`config.mk`:
```
export PLATFORM = ihp-sg13g2
export DESIGN_NAME = timer_counter
export DESIGN_NICKNAME = d
export VERILOG_FILES = /design/src/rtl/timer_counter.sv
export SDC_FILE = /design/constraint.sdc
export NUM_CORES = 1
export LEC_CHECK = 0
export BUFFER_PORTS_ARGS = -buffer_cell sg13g2_buf_4
export CAP_MARGIN = 25
export CORE_ASPECT_RATIO = 0.6
export CORE_MARGIN = 20
export CORE_UTILIZATION = 57
export DETAILED_ROUTE_END_ITERATION = 8
export PLACE_DENSITY = 0.8
export SLEW_MARGIN = 20
export SYNTH_ARGS = -nofsm -noshare
export SYNTH_HDL_FRONTEND = slang
export SYNTH_SLANG_ARGS = --single-unit
```
`constraint.sdc`:
```
create_clock -name clk -period 2.91 [get_ports clk]
set_input_delay 0.582 -clock clk [delete_from_list [all_inputs] [get_ports clk]]
set_output_delay 0.582 -clock clk [all_outputs]
set_load 0.02 [all_outputs]
```
`src/rtl/timer_counter.sv`:
```
// timer_counter
//   Memory-mapped timer peripheral behind the CPU bus bridge. Holds a
//   programmable divider and a 32-bit tick counter that advances once every
//   `divider` clock cycles. The CPU writes the divider at PERI_ADDR_TIMER_SET
//   and reads the counter at PERI_ADDR_TIMER.
//
// Parameters
//   DEFAULT_DIV          divider loaded at reset
//   PERI_ADDR_TIMER      read address of the counter
//   PERI_ADDR_TIMER_SET  write address of the divider
//
// Ports
//   clk        in   1   system clock (same clock as the CPU/bridge)
//   rst        in   1   asynchronous, active-low reset
//   addr       in   32  read address from the bridge timer read path
//   set_addr   in   32  write address from the bridge timer-set path
//   set_we     in   1   write enable from the bridge
//   set_wdata  in   32  new divider value
//   rdata      out  32  counter value when addr matches, else 0
//   tick       out  1   registered one-cycle pulse per counter increment
module timer_counter #(
  parameter logic [31:0] DEFAULT_DIV         = 32'd100_000,
  parameter logic [31:0] PERI_ADDR_TIMER     = 32'h1000_0010,
  parameter logic [31:0] PERI_ADDR_TIMER_SET = 32'h1000_0014
) (
  input  logic        clk,
  input  logic        rst,
  input  logic [31:0] addr,
  input  logic [31:0] set_addr,
  input  logic        set_we,
  input  logic [31:0] set_wdata,
  output logic [31:0] rdata,
  output logic        tick
);

  logic [31:0] div_reg;
  logic [31:0] presc;
  logic [31:0] count;
  logic        write_hit;

  // The enable alone is not trusted; the address must match as well so a
  // stray enable from the bridge cannot reprogram the timer.
  assign write_hit = set_we && (set_addr == PERI_ADDR_TIMER_SET);

  // A write always wins over an increment in the same cycle and restarts
  // counting from zero. A divider of zero freezes prescaler and counter; that
  // case is filtered out before the div_reg - 1 compare so the compare never
  // sees an underflowed value.
  always_ff @(posedge clk or negedge rst) begin
    if (!rst) begin
      div_reg <= DEFAULT_DIV;
      presc   <= 32'd0;
      count   <= 32'd0;
      tick    <= 1'b0;
    end else if (write_hit) begin
      div_reg <= set_wdata;
      presc   <= 32'd0;
      count   <= 32'd0;
      tick    <= 1'b0;
    end else if (div_reg != 32'd0) begin
      if (presc == div_reg - 32'd1) begin
        presc <= 32'd0;
        count <= count + 32'd1;
        tick  <= 1'b1;
      end else begin
        presc <= presc + 32'd1;
        tick  <= 1'b0;
      end
    end else begin
      tick <= 1'b0;
    end
  end

  // Combinational read so the bridge can mux the data in the same cycle.
  assign rdata = (addr == PERI_ADDR_TIMER) ? count : 32'h0;

endmodule

```
======== Word-level counts from Yosys, hierarchy flattened ========
Index checks and enable logic that the tools add are counted.
operators by class
  reductions and logical operators ........ 5
  equal/unequal tests ..................... 3
  muxes and demuxes ....................... 10
  $add $sub $neg .......................... 3
operators by type and width
  cell                                                   count
  2-to-1 mux 32 bit                                      7
  adder 32 x 1 -> 32 bit, second input constant          2
  equality test 32 x 29 -> 1 bit, second input constant  2
  equality test 32 bit                                   1
  nonzero test 32 bit                                    1
  subtractor 32 x 1 -> 32 bit, second input constant     1
  nonzero test 2 bit                                     2
  2-to-1 mux 1 bit                                       3
  AND reduction 2 bit                                    1
  logical AND 1 bit                                      1
word-level totals
  logic and storage cells ................. 25
  input bits .............................. 99
  output and inout bits ................... 33
  register bits ........................... 97

======== Longest topological paths before layout ========
Gate-level depths: netlist (run 1).
  word-level depth ........................ 5
  gate-level depth with buffers ........... 14
  gate-level depth less buffers ........... 9

======== Least setup slack after synthesis (run 1) ========
No wires, ideal clock.
  path kind ............................... input to register
  from .................................... in set_addr[8]
  to ...................................... reg presc[31]
  slack ................................... 0.716 ns
  stages on the path ...................... 11
  buffers on the path ..................... 2
  data required time ...................... 2.789 ns
  library setup time ...................... 0.121 ns
  data arrival time ....................... 2.072 ns
  cells stage by stage .................... nor4_1 nand4_1 nor4_2 or4_1 buf_1 nand4_1 buf_1 nor3_1 nand4_1 xor2_1 nor2_1
between the ends
  word-level cells in the longest chain between the ends .. 3
  elaborated cells between the ends (all ways) .. 4
  classes of those cells .................. 1 x eq/ne; 1 x mux; 2 x reduce/logical
RTL lines
  element                                                         line  source
  start, declared                                                 29    input logic [31:0] set_addr,
  equality test 32 x 29 -> 1 bit *                                43    assign write_hit = set_we && (set_addr == PERI_ADDR_TIMER_SET);
  logical AND 1 bit *                                             43
  2-to-1 mux 32 bit / nonzero test 2 bit (equally long branches)  -
  end signal, assigned                                            66    presc <= presc + 32'd1;
  end, declared                                                   37    logic [31:0] presc;
Every way passes the cells marked *; elsewhere a longest branch is shown, timed or not.
A chain may end at the register's enable or synchronous reset.

======== Worst setup path after layout (run 1) ========
  from .................................... reg div_reg[1]
  to ...................................... reg count[13]
between the ends
  word-level cells in the longest chain between the ends .. 4
  elaborated cells between the ends (all ways) .. 6
  classes of those cells .................. 1 x add/sub; 1 x eq/ne; 4 x reduce/logical
RTL lines
  element                                 line  source
  start, declared                         36    logic [31:0] div_reg;
  start signal, assigned                  56    div_reg <= set_wdata;
  subtractor 32 x 1 -> 32 bit             61    if (presc == div_reg - 32'd1) begin
  equality test 32 bit                    61
  nonzero test 2 bit (no source line)     -
  AND reduction 2 bit (no source line) *  -
  end signal, assigned                    63    count <= count + 32'd1;
  end, declared                           38    logic [31:0] count;
Marked as above.

==> results of run 1 <==
kinds of logic after synthesis:
group / Yosys count
compound gates: 73
xor+xnor: 55
buf+inv: 106
flops: 97
mux: 46
simple gates: 393
worst register-to-register path: stages, from the launching register on:
cell      delay, ns
dfrbpq_1       0.25
nor4_2         0.26
nand4_1        0.16
buf_1          0.21
buf_1          0.18
or3_1          0.17
a22oi_1        0.08
and4_1         0.20
nand3_1        0.11
nor4_2         0.35
buf_4          0.24
nand4_1        0.15
a21oi_1        0.13
final cells by class:
cell class	instances	area share, %
multi-input combinational	567	43.24
sequential	97	33.04
timing repair buffer	193	16.43
clock buffer	17	5.211
inverter	40	1.514
clock inverter	15	0.5678
metal layers:
layer	part of all wire, %	up-vias	global-route usage (%)
Metal5	0.026	-	0
Metal4	4.9	4	0.4447
Metal3	46	251	17.05
Metal2	49	2826	25.66
Metal1	-	3055	-
metrics by stage:
stage | util (%) | hold WS [ns] | instance area [um2]
finish | 73.52 | 0.3247 | 14380
CTS | 73.52 | 0.3251 | 14380
global route | 73.52 | 0.3463 | 14380
floorplan | - | 0.2888 | 11740
global placement | 69.28 | 0.3033 | 13550
detailed placement | 69.28 | 0.3165 | 13550
worst paths after layout:
check	endpoint
setup / recovery	count[13]
hold / removal	count[7]
setup reg to reg	count[13]
hold reg to reg	count[7]
max in group asynchronous	count[13]
min in group asynchronous	count[2]
cells in the final DEF (no fill, tap or decap), types with 8 or more instances in the layout:
master and instances:
and4_1 8, a21oi_1 26, nor3_1 29, nor4_2 13, buf_16 16, or2_1 8
nand3b_1 19, xor2_1 23, dfrbpq_1 97, nand4_1 41, nand3_1 35, nor4_1 23
nand2_1 45, inv_1 55, buf_1 59, xnor2_1 32, and2_1 36, or4_1 15
nor2b_1 23, or3_1 9, buf_4 132, mux2_1 46, and3_1 8, nor2_1 73
o21ai_1 39
where the power goes:
part | total, mW | switching (mW) | internal (mW)
clock network | 1.25 | 0.416 | 0.838
registers | 1.74 | 0.000000262 | 1.74
logic | 0.100 | 0.0328 | 0.0671
==> metrics.txt, run 1 <==
Fmax 0.3815 GHz; # fillers 890; 1st-iter DRT viols 440; post-cts sizing count 0; Setup crit start kind flip-flop; share of the synthesized area in the top cell type 40.47%; top-level I/O count 132; failing checks max-fanout violations; CTS tree done; sequential cell area 4752 um2; multi-input logic area 6218 um2; Finished Layout Cells 929; GR Overflow Total 0; global-route wire length before repair 41,510 um; Worst-path clk slew 0.03 ns; Core Region 19,560 um2; final net count 1,015; final setup fails 0; mapped cell area 11,740 um2; syn avg cell area 15.25 um2; largest family of logic cells by synthesized area simple AND/OR/NAND/NOR gates; WL Metal2 13,240 um; Final Hold Fails 0; DIE WIDTH 225.3 um; GRT Resource Usage Total 10.49%; Routability Congestion 0.6144; CTS Buffer Depth 2; via/cell ratio 6.605; Mapped Nets 869; WL final 26,860 um; Worst EP arrival 2.78 ns; Die Area 34,060 um2; worst slack, placed 0.4178 ns; Tcrit/Tclk final 90.07%; Pwr Total 3.096 mW; Synth area leader dfrbpq_1; Gate Count Post-Synth 770; Metal4 routed wirelength 1306 um; reg-to-reg startpoint div_reg[1]; mux cell area share after synthesis 7.108%; clock root cell buf_8; CP Buf/Inv Count 3; Hold Crit Depth 2; Via Count 6,136; final worst setup slack 0.2890 ns; slew at the pin closest to its max-slew limit 0.4337 ns; CP Max Fanout 8; DR pass1 iterations 4; layout cell share with drive strength beyond 1 17.76%; DP HPWL 21,590 um; postcts setup bufs 0; pins over their fanout limit 1; slowest stage delay, CP 0.35 ns; count leader, synth dfrbpq_1; slowest CP cell nor4_2; post-synthesis compound-gate area fraction 5.870%; setup TNS 0 ns; commonest cells in the synthesized netlist 97 x dfrbpq_1, 73 x nor2_1, 54 x buf_1; placed cell count 897; HP Class flip-flop to flip-flop; reg2reg setup slack 0.29 ns; Starting Density 60.04%; Max Slew Vio Count 0; H-Tree Depth 4; post-DR wirelength/cell 28.91 um; post-synthesis simple-gate area fraction 33.17%; crit path from div_reg[1]; RSZ-0062 raised after global routing no; ANT nets after route 0; outcome complete, but fails checks; CP top delay family simple AND/OR/NAND/NOR gates; xor/xnor share of the synthesized area 6.799%; synth top area cells dfrbpq_1 40%, mux2_1 7.1%, nor2_1 4.5%, xnor2_1 4.0%, nand4_1 3.8%; Rows 28; die height 151.2 um; # diodes 0; CP Class flip-flop to flip-flop; Synth cell types 31; residual DRC count 0; IO buf count 131; total CTS buffers 17; HP Start count[7]; CP required 3.07 ns; hold_buf cts 0; PD cells 215.3 nW/um2; sequential element share of the synthesized area 40.47%; Max-slew headroom 82.70%; setup clock skew after layout 0.006359 ns; clk sink count 97; maximum vdd ir drop 3595 uV; Crit. End Element flip-flop; Metal3 wire len 12,310 um; R2R depth 12; Top FF cell, synth dfrbpq_1; Max Cap Viol 0; initial antenna violation count 0; #FFs+latches synth 97; crit-path cells nor4_2, nand4_1, buf_1, buf_1, or3_1, a22oi_1, and4_1, nand3_1, nor4_2, buf_4, nand4_1, a21oi_1; crit path time final 2.621 ns; Tapcell Cnt 0; largest net degree at the start of global routing 17; yosys warns 1; Leak 424.8 nW; P&R area growth vs syn 22.47%; Clock Latency Late Sink 0.30 ns; vias in the first global route 6,178; Levels on crit path 12
No activity file was read; power rests on OpenSTA's default activity.
==> run 2: changes to the inputs <==
--- a/config.mk
+++ b/config.mk
@@ -5,6 +5,7 @@
 export SDC_FILE = /design/constraint.sdc
 export NUM_CORES = 1
 export LEC_CHECK = 0
+export ABC_AREA = 1
 export BUFFER_PORTS_ARGS = -buffer_cell sg13g2_buf_4
 export CAP_MARGIN = 25
 export CORE_ASPECT_RATIO = 0.6
==> run 2 against run 1 <==
The flow finishes with violations (max-fanout violations, negative setup slack); clock power is essentially flat; critical endpoint is now count[3]; global-route usage grew 0.13 points; critical path type unchanged; non-clock buffer count grew 120; clock skew is essentially flat; die area shrank 0.58%.
==> metrics.txt, run 2 <==
outcome complete, but fails checks; failing checks max-fanout violations, negative setup slack; Max Cap Viol 0 (unchanged); PD cells 197.0 nW/um2 (-8.5%); DR pass1 iterations 5 (+1); Sequential Power Share 56.1% (-0.2 points); Die Area 33,860 um2 (-0.58%); maximum vdd ir drop 4795 uV (+33%); Switch Pwr 0.4615 mW (+2.9%); most frequent cells in the layout 197 x nand2_1, 149 x buf_1, 139 x buf_4, 110 x inv_1, 95 x dfrbpq_1; Fmax 0.3157 GHz (-17%); HP Class flip-flop to flip-flop; H-Tree Depth 4 (unchanged); CP Max Fanout 6 (-2); Starting Density 59.75% (-0.29 points); Synth cell types 26 (-16%); CTS tree done; Tcrit/Tclk final 108.9% (+19 points); ANT nets after route 0 (unchanged); pins over their fanout limit 1 (unchanged); clock share of power 40.5% (about the same); synth top area cells dfrbpq_1 41%, nand2_1 14%, nor2_1 6.2%, xnor2_1 6.1%, nand3_1 5.5%; commonest cells in the synthesized netlist 220 x nand2_1, 99 x inv_1, 99 x nor2_1; # diodes 0 (unchanged); post-DR wirelength/cell 22.44 um (-22%); cell repeated most along the worst path nand3_1; 1st-iter DRT viols 358 (-19%); count leader, synth nand2_1; final net count 1,299 (+28%); Logic pwr share 3.3% (about the same); most common cell after layout, fill and taps aside nand2_1; mapped cell area 11,660 um2 (-0.74%); IO buf count 131 (unchanged); Clock Latency Late Sink 0.30 ns (about the same); setup TNS -12.12 ns (-12.12 ns); slowest CP cell dfrbpq_2; largest net degree at the start of global routing 17 (unchanged); slew at the pin closest to its max-slew limit 0.2742 ns (-0.1595 ns); vias in the first global route 6,886 (+11%); initial antenna violation count 0 (unchanged); clk sink count 97 (unchanged); yosys warns 1 (unchanged); GR Overflow Total 0 (unchanged); final setup fails 64 (+64); Mapped Nets 1,003 (+15%); P&R area growth vs syn 35.82%; global-route wire length before repair 42,350 um (+2.0%); #FFs+latches synth 97 (unchanged); sw frac 14.80% (+0.31 points); top-level I/O count 132 (unchanged); total CTS buffers 17 (unchanged); slowest stage delay, CP 0.19 ns (-0.16 ns); Worst EP arrival 3.35 ns (+0.57 ns); clock root cell buf_8; final worst setup slack -0.2578 ns (-0.5469 ns); DP HPWL 21,010 um (-2.7%); Max-slew headroom 89.06% (+6.4 points); sequential element share of the synthesized area 40.77% (+0.30 points); Max Slew Vio Count 0 (unchanged); syn avg cell area 12.89 um2 (-15%); CP Class flip-flop to flip-flop; residual DRC count 0 (unchanged); Core Region 19,510 um2 (-0.26%); die height 150.8 um (-0.27%); hold_buf cts 0 (unchanged); DIE WIDTH 224.6 um (-0.31%); Crit. End Element flip-flop; setup clock skew after layout 0.006200 ns (-0.0001589 ns); crit path time final 3.168 ns (+0.5469 ns); GRT Resource Usage Total 10.61% (+0.13 points); Leak 353.2 nW (-17%); via/cell ratio 5.583 (-15%); Tapcell Cnt 0 (unchanged); RSZ-0062 raised after global routing yes; Gate Count Post-Synth 904 (+17%); Rows 28 (unchanged); Setup crit start kind flip-flop; Pwr Total 3.119 mW (+0.75%); CP required 3.09 ns (+0.02 ns); CTS Buffer Depth 2 (unchanged); Final Hold Fails 0 (unchanged); Top FF cell, synth dfrbpq_1; Routability Congestion 0.5726 (-6.8%); Int Pwr 2.657 mW (+0.39%); WL final 27,220 um (+1.4%); Worst-path clk slew 0.03 ns (about the same); layout cell share with drive strength beyond 1 23.00% (+5.2 points); Via Count 6,772 (+10%); share of the synthesized area in the top cell type 40.77% (+0.30 points); Synth area leader dfrbpq_1
## run 2: cell types whose count changed in the layout (fill, tap and decap cells not counted), sizes merged, moves of 15 or more
cell / previous run / this run
a21oi: 26 / 5
and2: 36 / 2
buf: 210 / 330
inv: 55 / 114
mux2: 46 / 3
nand2: 45 / 245
nand3: 35 / 71
nand3b: 19 / 0
nor2: 73 / 111
nor4: 36 / 16
o21ai: 39 / 58
or4: 15 / 0
xnor2: 32 / 49
xor2: 23 / 1
## run 2: power groups by stage
stage	combinational [mW]	sequential (mW)	clock [mW]
after global routing	0.110	1.75	1.32
after global placement	0.101	1.77	0
after floorplan	0.00593	1.77	0
after detailed placement	0.103	1.77	0
after CTS	0.103	1.75	1.27
final	0.103	1.75	1.26
## run 2: logic make-up (layout without fill, tap and decap cells)
group | after synthesis | count (layout) | synth area share [%]
multiplexers | 3 | 3 | 0.4670
buffers and inverters | 135 | 444 | 7.456
flip-flops | 97 | 97 | 40.77
AND/OR/NAND/NOR | 555 | 555 | 40.08
XOR/XNOR | 50 | 50 | 6.227
AO/OA/AOI/OAI | 64 | 64 | 4.997
## run 2: critical path: cells and delay by family, from the launching register on
kind | cells | cell delay [ns]
xor gates and xnor gates | 1 | 0.10
and+or+nand+nor | 24 | 2.07
buffers and inverters | 8 | 0.69
DFF | 1 | 0.19
## run 2: routing by layer
| metal | vias up | wire (um) | global-route usage [%] |
|---|---|---|---|
| Metal1 | 3579 | - | - |
| Metal2 | 3051 | 13640 | 24.46 |
| Metal3 | 140 | 12950 | 18.65 |
| Metal4 | 2 | 621 | 0.08127 |
| Metal5 | - | 5 | 0 |
## run 2: timing repair
item                                    in CTS  in global routing
endpoints found under the setup margin      64                 65
resized for setup                           42                 22
hold endpoints to repair                     0                  0
setup buffers                               19                 12
pin swaps                                    9                  7
## run 2: path summary, 6_finish.rpt
check	startpoint	end	slack, ns	cells past startpoint
setup / recovery	div_reg[0]	count[3]	-0.26	33
hold / removal	presc[5]	presc[5]	0.29	2
setup reg to reg	div_reg[0]	count[3]	-0.26	33
hold reg to reg	presc[5]	presc[5]	0.29	2
max in group asynchronous	rst	count[19]	1.64	4
min in group asynchronous	rst	count[8]	0.50	1
## run 2: area by class of cell
class / instances / area (um2)
multi-input cells: 672 / 6220
repair buffers: 313 / 3478
fillers: 807 / 3678
inverters: 99 / 546.1
clock inverters: 15 / 81.65
clock buffers: 17 / 749.3
flip-flops and latches: 97 / 4756
## run 2: through the flow
step	cell area (um2)	worst slack (ns)	util, %	instances	hold slack, ns
after floorplan	11680	-0.05329	-	904	0.2658
after global placement	14510	-0.1076	74.37	1152	0.2821
after CTS	15660	-0.1103	80.25	1203	0.2922
after detailed placement	14510	-0.1789	74.37	1152	0.2833
final	15830	-0.2578	81.15	1213	0.2892
after global routing	15830	-0.5474	81.15	1213	0.3081
==> run 3: changes to the inputs <==
==> config.mk (replaced) <==
export PLATFORM = ihp-sg13g2
export DESIGN_NAME = timer_counter
export DESIGN_NICKNAME = d
export VERILOG_FILES = /design/src/rtl/timer_counter.sv
export SDC_FILE = /design/constraint.sdc
export NUM_CORES = 1
export LEC_CHECK = 0
export CAP_MARGIN = 25
export CORE_ASPECT_RATIO = 0.6
export CORE_MARGIN = 20
export CORE_UTILIZATION = 64
export DETAILED_ROUTE_END_ITERATION = 8
export DONT_BUFFER_PORTS = 1
export PLACE_DENSITY = 0.81
export SLEW_MARGIN = 5
export SYNTH_ARGS = -nofsm -noshare
export SYNTH_HDL_FRONTEND = slang
export SYNTH_SLANG_ARGS = --single-unit
==> run 3 against run 2 <==
Worst hold slack improved by 0.029 ns; non-clock buffer count is 270 lower; first-iteration DRC count grew 3.6%; utilization is 12 points lower; largest cell class unchanged; the flow finishes with violations (max-fanout violations).
==> metrics.txt, run 3 (same netlist as run 1, synthesis figures left out) <==
DP Area 11,500 um2 (-21%); HP Class flip-flop to flip-flop; design area 12,330 um2 (-22%); PD cells 243.0 nW/um2 (+23%); final net count 865 (-33%); CP Max Fanout 8 (+2); post-cts sizing count 0 (-100%); P&R area growth vs syn 5.022%; maximum vdd ir drop 8317 uV (+73%); setup TNS 0 ns (+12.12 ns); RSZ-0062 raised after global routing no; hold_buf cts 0 (unchanged); 1st-iter DRT viols 371 (+3.6%); slew at the pin closest to its max-slew limit 0.4629 ns (+0.1887 ns); Clock Latency Late Sink 0.30 ns (about the same); CP Class flip-flop to flip-flop; GR Overflow Total 0 (unchanged); Tcrit/Tclk final 90.10% (-19 points); IO buf count 0 (-100%); Setup crit start kind flip-flop; ANT nets after route 0 (unchanged); WL final 23,620 um (-13%); CTS tree done; largest net degree at the start of global routing 98 (+81); DIE WIDTH 214.9 um (-4.3%); Fmax 0.3814 GHz (+21%); setup clock skew after layout 0.006492 ns (+0.0002916 ns); Starting Density 66.03% (+6.3 points); Max Cap Viol 0 (unchanged); crit path time final 2.622 ns (-0.5459 ns); vias in the first global route 5,566 (-19%); clk sink count 97 (unchanged); final setup fails 0 (-100%); GRT Resource Usage Total 10.09% (-0.53 points); Worst EP arrival 2.81 ns (-0.54 ns); die height 144.9 um (-3.9%); Crit. End Element flip-flop; pins over their fanout limit 1 (unchanged); total CTS buffers 17 (unchanged); CP required 3.10 ns (about the same); initial antenna violation count 0 (unchanged); outcome complete, but fails checks; postcts setup bufs 0 (-19); residual DRC count 0 (unchanged); Die Area 31,140 um2 (-8.0%); Routability Congestion 0.6534 (+14%); Max Slew Vio Count 0 (unchanged); # diodes 0 (unchanged); most frequent cells in the layout 97 x dfrbpq_1, 73 x nor2_1, 55 x inv_1, 46 x mux2_1, 45 x nand2_1; post-DR wirelength/cell 30.32 um (+35%); layout cell share with drive strength beyond 1 4.108% (-19 points); DP HPWL 18,570 um (-12%); most common cell after layout, fill and taps aside dfrbpq_1; global-route wire length before repair 37,050 um (-13%); DR pass1 iterations 4 (-1); CTS Buffer Depth 2 (unchanged); Worst-path clk slew 0.03 ns (about the same); final worst setup slack 0.2881 ns (+0.5459 ns); clock root cell buf_8; Tapcell Cnt 0 (unchanged); failing checks max-fanout violations; worst slack, placed 0.3596 ns (+0.5384 ns); Via Count 5,538 (-18%); Final Hold Fails 0 (unchanged); Core Region 17,780 um2 (-8.8%); Rows 27 (-3.6%); Leak 408.4 nW (+16%); R2R depth 12 (-64%); via/cell ratio 7.109 (+27%); Pwr Total 2.996 mW (-3.9%); Max-slew headroom 81.54% (-7.5 points); H-Tree Depth 4 (unchanged); Hold Crit Depth 2 (unchanged); top-level I/O count 132 (unchanged)
-- run 3: cell types whose count changed in the layout (fill, tap and decap cells not counted), moves of 21 or more --
| cell | change |
|---|---|
| nand2_1 | -152 |
| buf_4 | -139 |
| buf_1 | -107 |
| inv_1 | -55 |
| nand2_2 | -48 |
| mux2_1 | +43 |
| nand3_1 | -36 |
| and2_1 | +34 |
| nor2_2 | -32 |
| xor2_1 | +22 |
| a21oi_1 | +21 |
-- run 3: power by group --
group / switching [mW] / total [mW] / internal (mW)
sequential: 0.000000250 / 1.74 / 1.74
clock: 0.411 / 1.25 / 0.838
combinational: 0.00196 / 0.00461 / 0.00258
total: 0.413 / 3.00 / 2.58
-- run 3: final cells by class --
type | instances | area (um2)
Inverter | 40 | 217.7
Fill cell | 839 | 5450
Clock buffer | 17 | 749.3
Clock inverter | 15 | 81.65
Multi-Input combinational cell | 567 | 6218
Sequential cell | 97 | 4752
Timing Repair Buffer | 43 | 313.9
-- run 3: stage by stage --
stage               hold WS, ns  cells  util, %
floorplan                0.2888    770        -
finish                   0.3182    779    69.35
detailed placement       0.3071    747    64.68
CTS                      0.3154    779    69.35
global route             0.3392    779    69.35
global placement         0.2991    747    64.68
-- run 3: worst max-delay path: stages, from the launching register on --
cell and delay [ns]:
dfrbpq_1 0.25, nor4_2 0.30, nand4_1 0.17, buf_1 0.20, buf_1 0.16, nor3_1 0.16
mux2_1 0.14, mux2_1 0.13, nand3_1 0.09, or4_1 0.32, buf_1 0.17, nor4_1 0.22
mux2_1 0.20
-- run 3: layer usage --
| layer | vias to the layer above | part of all wire, % | wire length, um | global-route usage [%] |
|---|---|---|---|---|
| Metal5 | - | 0.25 | 60 | 0 |
| Metal2 | 2572 | 49 | 11610 | 22.90 |
| Metal3 | 203 | 48 | 11230 | 17.83 |
| Metal1 | 2752 | - | - | - |
| Metal4 | 11 | 3.1 | 728 | 0.05626 |
-- run 3: final timing paths --
kind                        endpoint       start  slack (ns)
max in group asynchronous  presc[24]         rst        2.42
hold / removal              count[7]    count[7]        0.32
setup reg to reg           count[22]  div_reg[1]        0.29
hold reg to reg             count[7]    count[7]        0.32
setup / recovery           count[22]  div_reg[1]        0.29
min in group asynchronous  count[21]         rst        0.39
